## src/rtl/pong_pkg.sv

```systemverilog
// Pong game controller shared types.
// State encoding, pause codes and winner codes.
package pong_pkg;

  typedef enum logic [2:0] {
    ST_IDLE,
    ST_SERVE,
    ST_PLAY,
    ST_POINT,
    ST_OVER
  } state_t;

  localparam logic [1:0] PAUSE_PLAY = 2'b00;
  localparam logic [1:0] PAUSE_IDLE = 2'b01;
  localparam logic [1:0] PAUSE_HOLD = 2'b10;
  localparam logic [1:0] PAUSE_OVER = 2'b11;

  localparam logic [1:0] WIN_NONE  = 2'b00;
  localparam logic [1:0] WIN_LEFT  = 2'b01;
  localparam logic [1:0] WIN_RIGHT = 2'b10;

endpackage

```

## src/rtl/pong_btn_edge.sv

```systemverilog
// Rising-edge detector for one debounced button.
// Pulse is high in the first cycle the level is seen high.
module pong_btn_edge (
  input  logic clk,
  input  logic reset,
  input  logic i_btn,
  output logic o_rise
);

  logic r_prev;

  // Remember last cycle's button level.
  always_ff @(posedge clk or posedge reset) begin
    if (reset) r_prev <= 1'b0;
    else       r_prev <= i_btn;
  end

  assign o_rise = i_btn & ~r_prev;

endmodule

```

## src/rtl/pong_game_ctrl.sv

```systemverilog
// Pong game state controller: serve, play, point, game-over.
// Optional macro PONG_AUTO_RESTART_EN: OVER times out to IDLE.
module pong_game_ctrl
  import pong_pkg::*;
#(
  parameter int WIN_SCORE    = 7,
  parameter int SERVE_FRAMES = 120,
  parameter int POINT_FRAMES = 60,
  parameter int OVER_FRAMES  = 240
) (
  input  logic       clk,
  input  logic       reset,
  input  logic       btn_left,
  input  logic       btn_right,
  input  logic       frame_tick,
  input  logic       miss_left,
  input  logic       miss_right,
  output logic [5:0] score,
  output logic [1:0] pause,
  output logic       ball_rst,
  output logic       ball_en,
  output logic [1:0] winner
);

  localparam logic [2:0] LP_WIN        = 3'(WIN_SCORE);
  localparam logic [7:0] LP_SERVE_LAST = 8'(SERVE_FRAMES - 1);
  localparam logic [7:0] LP_POINT_LAST = 8'(POINT_FRAMES - 1);

  state_t     r_state;
  state_t     w_state_nxt;
  logic [7:0] r_cnt;
  logic [2:0] r_sl;
  logic [2:0] r_sr;
  logic [2:0] w_sl_nxt;
  logic [2:0] w_sr_nxt;
  logic [2:0] w_sl_inc;
  logic [2:0] w_sr_inc;
  logic [1:0] r_win;
  logic [1:0] w_win_nxt;
  logic       w_rise_l;
  logic       w_rise_r;
  logic       w_press;
  logic       w_over_to;

  pong_btn_edge u_edge_l (
    .clk    (clk),
    .reset  (reset),
    .i_btn  (btn_left),
    .o_rise (w_rise_l)
  );

  pong_btn_edge u_edge_r (
    .clk    (clk),
    .reset  (reset),
    .i_btn  (btn_right),
    .o_rise (w_rise_r)
  );

  assign w_press = w_rise_l | w_rise_r;

`ifdef PONG_AUTO_RESTART_EN
  localparam logic [7:0] LP_OVER_LAST = 8'(OVER_FRAMES - 1);
  assign w_over_to = frame_tick && (r_cnt == LP_OVER_LAST);
`else
  // No timeout; OVER_FRAMES is always >= 1, so this stays low.
  assign w_over_to = (OVER_FRAMES == 0);
`endif

  // Scores saturate at the winning value.
  assign w_sl_inc = (r_sl == LP_WIN) ? r_sl : r_sl + 3'd1;
  assign w_sr_inc = (r_sr == LP_WIN) ? r_sr : r_sr + 3'd1;

  // Next state, next score and next winner.
  always_comb begin
    w_state_nxt = r_state;
    w_sl_nxt    = r_sl;
    w_sr_nxt    = r_sr;
    w_win_nxt   = r_win;
    unique case (r_state)
      ST_IDLE: begin
        if (w_press) begin
          w_sl_nxt    = 3'd0;
          w_sr_nxt    = 3'd0;
          w_win_nxt   = WIN_NONE;
          w_state_nxt = ST_SERVE;
        end
      end
      ST_SERVE: begin
        if (frame_tick && r_cnt == LP_SERVE_LAST)
          w_state_nxt = ST_PLAY;
      end
      ST_PLAY: begin
        if (miss_left && miss_right) begin
          w_state_nxt = ST_POINT;
        end else if (miss_left) begin
          w_sr_nxt = w_sr_inc;
          if (w_sr_inc == LP_WIN) begin
            w_win_nxt   = WIN_RIGHT;
            w_state_nxt = ST_OVER;
          end else begin
            w_state_nxt = ST_POINT;
          end
        end else if (miss_right) begin
          w_sl_nxt = w_sl_inc;
          if (w_sl_inc == LP_WIN) begin
            w_win_nxt   = WIN_LEFT;
            w_state_nxt = ST_OVER;
          end else begin
            w_state_nxt = ST_POINT;
          end
        end
      end
      ST_POINT: begin
        if (frame_tick && r_cnt == LP_POINT_LAST)
          w_state_nxt = ST_SERVE;
      end
      ST_OVER: begin
        if (w_press || w_over_to)
          w_state_nxt = ST_IDLE;
      end
      default: w_state_nxt = ST_IDLE;
    endcase
  end

  // State, score and winner registers.
  always_ff @(posedge clk or posedge reset) begin
    if (reset) begin
      r_state <= ST_IDLE;
      r_sl    <= 3'd0;
      r_sr    <= 3'd0;
      r_win   <= WIN_NONE;
    end else begin
      r_state <= w_state_nxt;
      r_sl    <= w_sl_nxt;
      r_sr    <= w_sr_nxt;
      r_win   <= w_win_nxt;
    end
  end

  // Frame counter: clears on state entry, saturates at 255.
  always_ff @(posedge clk or posedge reset) begin
    if (reset)
      r_cnt <= 8'd0;
    else if (w_state_nxt != r_state)
      r_cnt <= 8'd0;
    else if (frame_tick && r_cnt != 8'hFF)
      r_cnt <= r_cnt + 8'd1;
  end

  // Moore decode of status outputs from the state register.
  always_comb begin
    pause    = PAUSE_IDLE;
    ball_rst = 1'b1;
    ball_en  = 1'b0;
    unique case (r_state)
      ST_IDLE:  pause = PAUSE_IDLE;
      ST_SERVE: pause = PAUSE_HOLD;
      ST_PLAY: begin
        pause    = PAUSE_PLAY;
        ball_rst = 1'b0;
        ball_en  = 1'b1;
      end
      ST_POINT: pause = PAUSE_HOLD;
      ST_OVER:  pause = PAUSE_OVER;
      default:  pause = PAUSE_IDLE;
    endcase
  end

  assign score  = {r_sl, r_sr};
  assign winner = r_win;

endmodule

```

## config.mk

```make
export PLATFORM = asap7
export DESIGN_NAME = pong_game_ctrl
export DESIGN_NICKNAME = d
export VERILOG_FILES = /design/src/rtl/pong_pkg.sv /design/src/rtl/pong_btn_edge.sv /design/src/rtl/pong_game_ctrl.sv
export SDC_FILE = /design/constraint.sdc
export NUM_CORES = 1
export LEC_CHECK = 0
export BUFFER_PORTS_ARGS = -buffer_cell BUFx3_ASAP7_75t_R
export CORE_ASPECT_RATIO = 1.4
export CORE_MARGIN = 1.5
export CORE_UTILIZATION = 55
export CORNER = BC
export CTS_CLUSTER_DIAMETER = 5
export DETAILED_ROUTE_END_ITERATION = 12
export GPL_ROUTABILITY_DRIVEN = 0
export PLACE_DENSITY = 0.86
export SETUP_SLACK_MARGIN = 20.0
export SYNTH_ARGS = -nofsm -noshare
export SYNTH_HDL_FRONTEND = slang
export SYNTH_SLANG_ARGS = --single-unit
```

## constraint.sdc

```tcl
# times in ps, capacitances in fF
create_clock -name clk -period 230 [get_ports clk]
set_input_delay 46 -clock clk [delete_from_list [all_inputs] [get_ports clk]]
set_output_delay 46 -clock clk [all_outputs]
set_load 5 [all_outputs]
```

== After elaboration in Yosys (flattened, before gate mapping) ==
Index checks and enable logic that the tools add are counted.
Widths: inputs -> output; s select.
Word-level totals
  input bits: 7
  register bits after elaboration: 21
Operators by class
  multiplexer cells: 32
  $add $sub $neg: 3
  bitwise operators: 5
  reductions and logical operators: 11
  eq/ne operators: 20
Operators by type and width (number)
  $mux 3: 17
  $mux 8: 2
  $eq 3x3->1 const B: 5
  $pmux 3 s5: 1
  $mux 2: 6
  $pmux 3 s2: 2
  $ne 2x2->1 const B: 5
  $ne 3x3->1 const B: 3
  $add 8x1->8 const B: 1
  $eq 8x6->1 const B: 1
  $eq 8x7->1 const B: 1
  $ne 8x8->1 const B: 1
  $add 3x1->3 const B: 2
  $eq 3x2->1 const B: 2
  $pmux 2 s3: 1
  $reduce_and 6->1: 1
  $reduce_and 5->1: 1
  $logic_and 1x1->1: 4
  $pmux 2 s2: 1
  $reduce_and 4->1: 1
  $reduce_bool 2->1: 2
  $eq 3x1->1 const B: 1
  $logic_not 3->1: 1
  $ne 3x3->1: 1
  other kinds (5): 8

== Longest topological paths before layout ==
Gate-level depths: netlist of the first run.
  depth in word-level cells: 10
  gate-level depth with buffers: 8
  mapped depth without buffers: 6

== Cells and area by module ==
Synthesis of the first run repeated with hierarchy kept, for this count alone.
Unflattened totals
  cells, all modules: 138
  area total of the unflattened synthesis: 18.852 um^2
By module, submodules not included
  pong_game_ctrl: cells each 130, area an instance 17.627 um^2, seq. area each 7.203 um^2, times used 1
  pong_btn_edge: cells each 4, area an instance 0.612 um^2, seq. area each 0.379 um^2, times used 2

== Worst setup path before layout of the first run ==
Ideal clock, no wire load.
  path kind: reg2reg
  from: register r_state[2]
  to: register r_cnt[2]
  path slack: 41.1 ps
  data arrival time: 173.9 ps
  period minus slack after synthesis: 188.9 ps
  data required time: 215.0 ps
  setup time: 15.0 ps
  stages on the path, launching flop included: 8
  path buffers: 2
  path through: DFFASRHQNx1 > BUFx6f > NAND2x2 > OR2x2 > BUFx6f > OA211x2 > OA21x2 > AND4x1
Between the ends
  longest elaborated chain between the ends: 6
  elaborated cells on any way between the ends: 16
  classes of those cells: eq/ne (5); mux (9); reduce/logical (2)
Ends and longest elaborated chain
  start, declared: RTL line pong_game_ctrl.sv:29  | state_t r_state;
  start signal, assigned: RTL line pong_game_ctrl.sv:133  | r_state <= w_state_nxt;
  $mux 3: RTL line pong_game_ctrl.sv:103  | end else if (miss_right) begin
  $mux 3: RTL line pong_game_ctrl.sv:95  | end else if (miss_left) begin
  $mux 3: RTL line pong_game_ctrl.sv:93  | if (miss_left && miss_right) begin
  $pmux 3 s5: RTL line pong_game_ctrl.sv:79  | unique case (r_state)
  $ne 3x3->1 *: RTL line pong_game_ctrl.sv:144  | else if (w_state_nxt != r_state)
  $mux 8 / $reduce_bool 2->1 (equally long branches)
  end signal, assigned: RTL line pong_game_ctrl.sv:147  | r_cnt <= r_cnt + 8'd1;
  end, declared: RTL line pong_game_ctrl.sv:31  | logic [7:0] r_cnt;
Every way passes the cells marked *; elsewhere a longest branch is shown, timed or not.
A chain may end at the register's enable or synchronous reset.

== Worst setup path in the final report of the first run ==
  from: register r_state[0]
  to: output port ball_en
Between the ends
  longest elaborated chain between the ends: 2
Ends and longest elaborated chain
  $eq 3x2->1: RTL line pong_game_ctrl.sv:155  | unique case (r_state)
  $mux 1: RTL line pong_game_ctrl.sv:155
  end, declared: RTL line pong_game_ctrl.sv:21  | output logic ball_en,
No other way between the ends.

==> flow_summary.toml, run 1 <==
[run_status]
status = "finished clean"

[global_routing]
grt_usage_pct = 6.322
grt_use_m4_pct = 1.766
gr-total-overflow = 0
grt_max_degree = 22
grt_pass1_vias = 1537
busiest_layer = "M3"
use_m3_pct = 16.02
use_m2_pct = 10.42
grt_first_pass_wirelength_um = 689

[place]
dp.cells = 237
io_buffers = 18
hpwl_um = 327.4

[clock_tree]
clockBufferDepth = 2
clock-sinks = 21
clkLatencyLatePin_ps = 34
postCtsHoldBufs = 0
clk_pin_slew_ps = 24
cts_tree = "done"
root_buffer = "BUFx2"
htreeDepth = 1
cts_buffers = 3

[timing]
setup_viol_count_final = 0
rsz0062_at_grt = "true"
clock.fmax_mhz = 4824
fin_tns_setup_ps = 0
final.period_utilization_pct = 90.13
worstMarginPinSlew_ps = 123.8
final_max_slew_viol_count = 0
finalCriticalPeriod_ps = 207.3
finalHoldViolations = 0
fin_skew_ps = 2.407
relSlewSlack_pct = 61.32

[synth]
avgSynthCellArea_um2 = 0.1333
synth_cell_type_count = 31
async_flop_share_pct = 100.0
yosysWarnings = 1
synth.most_common_cell = "DFFASRHQNx1"
syn_area_um2 = 20.14
synthTopCellsByArea = "DFFASRHQNx1 (40%), OR3x1 (5.6%), OA21x2 (5.1%), OR4x1 (4.1%), INVx1 (3.9%)"
synth_top_area_share_pct = 39.54
synthCells = 151
synth_flop_cell = "DFFASRHQNx1"
ys_seq_area_share_pct = 39.54
synth_seq_cells = 21
synth_area_leader_cell = "DFFASRHQNx1"
synth_common_cells = "DFFASRHQNx1 (21), INVx1 (18), OR3x1 (13), OA21x2 (10)"

[setup_path]
required_ps = 184
worstSetupPathType = "reg2out"
crit_buf_inv = 2
crit_family = "flip-flops"
path_cells = "NAND2x2 > OR2x2 > INVx2 > BUFx3"
crit_path_end_kind = "primary output"
arrival_ps = 161
slowest_delay_ps = 55
crit_path_start_kind = "register"
slowest_stage = "DFFASRHQNx1"
cp_max_fo = 7

[drt]
routedWlPerCell_um = 1.656
drt_iter0_markers = 21
routed_wl_um = 409
drc = 0
avgViaCountPerCell = 6.425
ant_nets = 0
drt_pass1_iterations = 4
via_count = 1587

[die]
fp-row-count = 26
start_util_pct = 56.51
die_h_um = 10.16
core_area_um2 = 35.63
die_x_um = 8.113
pin_count = 19
die-area_um2 = 82.41

[finish]
final_layout_size_suffix_gt1_share_pct = 30.77
area_delta_synth_final_pct = 21.87
layout.nets = 203
n_antenna_cell = 0
fin_cells = 247

[power]
p_clk_share_pct = 22.5
switching_share_pct = 34.54
peakVddDrop_mv = 5.171
powerDensity_nw_per_um2 = 11450
p_switching_uw = 97.03
seqPwrFrac_pct = 48.8
leakage_uw = 0.01383
internal_power_uw = 183.8
combPwrFrac_pct = 28.7

[flow_run]
cap_violations = 0

[hold_path]
hp-class = "in2reg"
[flip-flops by register name (all words and copies together) (netlist names)]
signal / count
winner: 2
r_state: 3
u_edge_l.r_prev: 1
r_sl: 3
r_cnt: 8
u_edge_r.r_prev: 1
r_sr: 3
[metrics by stage]
stage | utilization [%] | setup slack, ps | total power (µW) | hold WS (ps) | area [µm²]
after global routing | 68.86 | 17.46 | 289.5 | 6.446 | 24.54
after CTS | 68.21 | 20.19 | 280.5 | 8.299 | 24.30
final | 68.86 | 22.71 | 280.9 | 8.770 | 24.54
after floorplan | - | 41.13 | 205.7 | 36.03 | 21.01
after global placement | 66.41 | 39.92 | 216.2 | 38.78 | 23.66
after detailed placement | 66.41 | 34.98 | 218.3 | 39.22 | 23.66
[worst paths after layout]
kind	from	endpoint	slack (ps)	depth (start not counted)
max	r_state[0]$_DFF_PP0_	ball_en	23	4
min	btn_right	u_edge_r.r_prev$_DFF_PP0_	9	1
max reg2reg	r_state[2]$_DFF_PP0_	r_cnt[5]$_DFFE_PP0P_	41	6
min reg2reg	winner[1]$_DFFE_PP0P_	winner[1]$_DFFE_PP0P_	40	1
max in group asynchronous	reset	r_sr[1]$_DFFE_PP0P_	172	2
min in group asynchronous	reset	winner[0]$_DFFE_PP0P_	37	2
[cell usage in the layout, fill, tap and decap left out, types with 8 or more instances in the layout]
master,Yosys,layout
OR4x1,8,8
AO21x1,8,8
TIEHIx1,1,21
OR3x1,13,13
NAND2x1,8,8
DFFASRHQNx1,21,21
INVx1,18,18
OA21x2,10,10
BUFx3,1,25
[cell families after synthesis]
family          after synthesis  share of synthesized area [%]
compound gates               38                          21.29
simple gates                 66                          31.35
xor+xnor                      1                         0.7965
other cells                   1                         0.2172
flops                        21                          39.54
buf+inv                      24                          6.807
[power by group through the flow]
stage,Sequential [µW],Clock (µW),Combinational (µW)
floorplan,138,0,68.0
global placement,140,0,76.2
detailed placement,141,0,77.0
CTS,137,64.0,80.0
global route,138,67.8,83.6
finish,137,63.3,80.5
[layer usage]
layer	wire length, µm	up-vias	part of all wire [%]
M1	-	600	-
M2	114	869	28
M3	245	102	60
M4	36	16	8.8
M5	12	0	2.9
M6	0	0	0
M7	0	-	0
[cell type report]
| class | instances | area (µm²) |
|---|---|---|
| multi-input cells | 105 | 10.82 |
| inverters | 19 | 0.8456 |
| fillers | 197 | 11.10 |
| tie cells | 21 | 0.9185 |
| clock buffers | 4 | 0.2916 |
| flip-flops and latches | 21 | 7.961 |
| repair buffers | 25 | 2.187 |
| well taps | 52 | 1.516 |
[timing repair]
item,4_1_cts,5_1_grt
endpoints found under the hold margin,0,0
pin swaps,1,1
setup buffers,4,2
resized for setup,0,1
endpoints found under the setup margin,3,3
(Power assumes the default switching activity.)
==> run 2: changes to the inputs <==
==> constraint.sdc (replaced) <==
# times in ps, capacitances in fF
create_clock -name clk -period 230 [get_ports clk]
set_input_delay 23 -clock clk [delete_from_list [all_inputs] [get_ports clk]]
set_output_delay 23 -clock clk [all_outputs]
set_load 5 [all_outputs]
==> run 2 against run 1 <==
Against the previous run: register-to-register slack got worse by 12 ps; clock skew up 0.44 ps; worst hold slack better by 1.3 ps; clock power barely moved; utilization decreased by 0.82 points; non-clock buffer count decreased by 2; global-route usage fell by 0.36 points; flip-flop and latch count unchanged; wire length decreased by 5.4%; power about the same; largest power group unchanged.
==> flow_summary.toml, run 2 (synthesis results as in run 1) <==
[drt]
drt_pass1_iterations = 3
routed_wl_um = 387
routedWlPerCell_um = 1.580
ant_nets = 0
via_count = 1536
drt_iter0_markers = 38
drc = 0
avgViaCountPerCell = 6.269

[hold_path]
hp-class = "in2reg"
min_path_cells = 3

[finish]
top_register = "r_cnt"
fillers = 200
n_antenna_cell = 0
layout.nets = 201
final_layout_size_suffix_gt1_share_pct = 30.05
layout_common_cells = "DFFASRHQNx1 (21), TIEHIx1 (21), BUFx3 (19), INVx1 (18), OR3x1 (13)"
largest_reg_flops = 8
area_delta_synth_final_pct = 20.42

[global_routing]
grt_pass1_vias = 1508
grt_first_pass_wirelength_um = 647
grt_max_degree = 22
gr-total-overflow = 0
grt_usage_pct = 5.958

[clock_tree]
cts_resized = 0
cts_tree = "done"
clock-sinks = 21
clkLatencyLatePin_ps = 35
postCtsSetupBuffers = 0
clk_pin_slew_ps = 25
clockBufferDepth = 2
cts_buffers = 3
root_buffer = "BUFx2"
htreeDepth = 1

[die]
die_x_um = 8.113
core_area_um2 = 35.63
fp-row-count = 26
die-area_um2 = 82.41
pin_count = 19
die_h_um = 10.16
start_util_pct = 56.51

[setup_path]
required_ps = 207
worstSetupPathType = "reg2out"
arrival_ps = 181
r2r_slack_ps = 29
crit_path_end_kind = "primary output"
cp_max_fo = 14
ff2ff_path_depth = 5
crit_path_start_kind = "register"
cp-startpoint = "r_state[1]$_DFF_PP0_"
cp-endpoint = "pause[0]"
rr_startpoint = "r_state[1]$_DFF_PP0_"
r2r_end = "r_cnt[2]$_DFFE_PP0P_"

[timing]
final_max_slew_viol_count = 0
relSlewSlack_pct = 60.08
hold_ws_ps = 10.09
worstMarginPinSlew_ps = 127.7
rsz0062_at_grt = "false"
finalHoldViolations = 0
fin_skew_ps = 2.850
final.period_utilization_pct = 88.89
finalCriticalPeriod_ps = 204.5
setup_viol_count_final = 0
clock.fmax_mhz = 4891
fin_tns_setup_ps = 0

[flow_run]
cap_violations = 0

[place]
hpwl_um = 318.8
io_buffers = 18

[power]
peakVddDrop_mv = 5.259
leakage_uw = 0.01322
powerDensity_nw_per_um2 = 11580

[run_status]
status = "finished clean"
## run 2: cell count changes in the layout (fill, tap and decap cells not counted)
| cell | change |
|---|---|
| AND2x2 | +1 |
| BUFx2 | +4 |
| BUFx3 | -6 |
| AND2x4 | -1 |
## run 2: layer usage
layer | wire (µm) | track usage [%] | up-vias
M2 | 118 | 10.58 | 844
M1 | - | - | 596
M5 | 11 | 2.141 | 0
M6 | 0 | 0 | 0
M3 | 227 | 14.27 | 78
M4 | 30 | 1.570 | 18
M7 | 0 | 0 | -
## run 2: layout make-up
type,instances,area [µm²],share of cell area (%)
Multi-Input combinational cell,105,10.76,44.38
Sequential cell,21,7.961,32.83
Timing Repair Buffer,23,1.954,8.058
Tap cell,52,1.516,6.254
Tie cell,21,0.9185,3.788
Inverter,19,0.8456,3.488
Clock buffer,4,0.2916,1.203
## run 2: power by group
| part | internal (µW) | total [µW] | switching [µW] |
|---|---|---|---|
| logic | 43.2 | 79.2 | 36.1 |
| registers | 117 | 138 | 20.7 |
| clock network | 23.3 | 63.5 | 40.2 |
## run 2: how the worst min path moves through the flow
| stage | startpoint | endpoint | slack [ps] |
|---|---|---|---|
| floorplan | btn_left | u_edge_l.r_prev$_DFF_PP0_ | 13 |
| global placement | btn_left | u_edge_l.r_prev$_DFF_PP0_ | 25 |
| detailed placement | btn_right | u_edge_r.r_prev$_DFF_PP0_ | 25 |
| CTS | btn_right | u_edge_r.r_prev$_DFF_PP0_ | 10 |
| global route | btn_right | u_edge_r.r_prev$_DFF_PP0_ | 9 |
| finish | btn_right | u_edge_r.r_prev$_DFF_PP0_ | 10 |
## run 2: worst max-delay path: stages (launching register included)
cell and delay (ps):
DFFASRHQNx1 76, AND2x2 35, OR2x2 19, BUFx3 16
## run 2: timing repair
item,4_1_cts,5_1_grt
setup endpoints to repair,0,0
hold endpoints to repair,2,0
hold buffers,4,0
## run 2: through the flow
stage	util [%]	setup WS (ps)	std cells	instance area (µm²)	power [µW]
floorplan	-	41.13	171	21.01	205.7
global placement	66.41	39.75	237	23.66	216.2
detailed placement	66.41	35.31	237	23.66	218.3
CTS	68.04	26.62	245	24.25	280.4
global route	68.04	20.64	245	24.25	290.1
finish	68.04	25.54	245	24.25	280.9
==> run 3: changes to the inputs <==
==> constraint.sdc (replaced) <==
# times in ps, capacitances in fF
create_clock -name clk -period 230 [get_ports clk]
set_input_delay 69 -clock clk [delete_from_list [all_inputs] [get_ports clk]]
set_output_delay 69 -clock clk [all_outputs]
set_load 5 [all_outputs]
==> run 3 against run 2 <==
Against the previous run: critical path depth increased by 2; die area did not move; count of clock-buffer cells in the layout did not move; non-clock buffer count grew 8; via count increased by 3.3%; combinational power increased by 2%; cell count increased by 3.3%; sequential share of layout area shrank 1.3 points.
==> flow_summary.toml, run 3 (synthesis results as in run 1) <==
[global_routing]
grt_max_degree = 22
grt_usage_pct = 6.113
gr-total-overflow = 0
grt_pass1_vias = 1570
grt_first_pass_wirelength_um = 673

[setup_path]
arrival_ps = 156
required_ps = 161
r2r_slack_ps = 25
crit_path_end_kind = "primary output"
crit_path_start_kind = "register"
cp_max_fo = 3
worstSetupPathType = "reg2out"

[power]
leakage_uw = 0.01508
peakVddDrop_mv = 4.936
powerDensity_nw_per_um2 = 11180

[die]
die_x_um = 8.113
die-area_um2 = 82.41
core_area_um2 = 35.63
pin_count = 19
start_util_pct = 56.51
fp-row-count = 26
die_h_um = 10.16

[place]
dp.cells = 238
hpwl_um = 324.9
placed_area_um2 = 23.75
io_buffers = 18

[drt]
avgViaCountPerCell = 6.269
drc = 0
drt_pass1_iterations = 4
routedWlPerCell_um = 1.636
routed_wl_um = 414
drt_iter0_markers = 50
ant_nets = 0
via_count = 1586

[finish]
n_antenna_cell = 0
final_layout_size_suffix_gt1_share_pct = 32.84
fin_area_um2 = 25.24
fin_cells = 253
layout.nets = 209
multiInputGateArea_um2 = 10.82
area_delta_synth_final_pct = 25.34
largest_reg_flops = 8
layout_common_cells = "BUFx3 (28), DFFASRHQNx1 (21), TIEHIx1 (21), INVx1 (18), OR3x1 (13)"
top_register = "r_cnt"
final_common_cell = "BUFx3"
fin_util_pct = 70.83
regArea_um2 = 7.961
fillers = 184

[timing]
clock.fmax_mhz = 4447
finalHoldViolations = 0
worstMarginPinSlew_ps = 128.6
fin_tns_setup_ps = 0
fin_skew_ps = 3.181
final.period_utilization_pct = 97.78
setup_viol_count_final = 0
rsz0062_at_grt = "true"
finalCriticalPeriod_ps = 224.9
final_max_slew_viol_count = 0
relSlewSlack_pct = 59.80

[flow_run]
cap_violations = 0

[clock_tree]
cts_tree = "done"
root_buffer = "BUFx2"
clockBufferDepth = 2
clock-sinks = 21
htreeDepth = 1
cts_buffers = 3
clkLatencyLatePin_ps = 35
clk_pin_slew_ps = 26

[run_status]
status = "finished clean"

[hold_path]
hp-class = "in2reg"
run 3: cell types whose count changed in the layout (fill, tap and decap cells not counted):
cell    change
AND2x2      -1
BUFx6f      +3
BUFx3       +9
BUFx2       -4
AND2x4      +1
run 3: critical path, stage by stage, from the launching register on:
cell and delay, ps:
DFFASRHQNx1 47, BUFx3 20, NAND2x2 10, OR2x2 19, INVx2 9, BUFx6f 15
run 3: power breakdown:
group | total, µW | switching [µW] | internal, µW
registers | 137 | 19.5 | 117
clock network | 64.6 | 41.3 | 23.3
logic | 80.7 | 37.6 | 43.1
run 3: final cells by class:
class                      instances  share of cell area (%)
tap                               52                   6.008
timing repair buffer              31                   11.44
inverter                          19                   3.351
clock buffer                       4                   1.155
multi-input combinational        105                   42.87
sequential                        21                   31.54
tie                               21                   3.640
run 3: path summary, 6_finish.rpt:
check / start / end / cells after the start
hold reg to reg: winner[1]$_DFFE_PP0P_ / winner[1]$_DFFE_PP0P_ / 1
min in group asynchronous: reset / r_sl[0]$_DFFE_PP0P_ / 2
max in group asynchronous: reset / u_edge_r.r_prev$_DFF_PP0_ / 2
setup / recovery: r_state[0]$_DFF_PP0_ / ball_en / 5
hold / removal: btn_left / u_edge_l.r_prev$_DFF_PP0_ / 1
setup reg to reg: r_state[1]$_DFF_PP0_ / r_cnt[5]$_DFFE_PP0P_ / 6
run 3: metal layers:
metal / GRT usage, % / vias to the layer above / wire (µm)
M7: 0 / - / 0
M5: 1.937 / 0 / 13
M6: 0 / 0 / 0
M3: 15.15 / 98 / 246
M1: - / 612 / -
M2: 10.05 / 855 / 122
M4: 2.110 / 21 / 32
run 3: stage by stage:
step	power, µW	worst slack (ps)	hold slack, ps
after floorplan	205.7	27.32	37.40
after global placement	217.3	23.51	38.84
after detailed placement	219.5	20.53	39.22
after CTS	281.8	5.043	31.37
after global routing	290.9	1.911	28.95
final	282.3	5.114	30.77
run 3: timing repair:
item / CTS / global route
setup endpoints to repair: 4 / 4
setup buffers: 7 / 4
pin swaps: 2 / 2
resized for setup: 2 / 5
hold buffers: 0 / 0
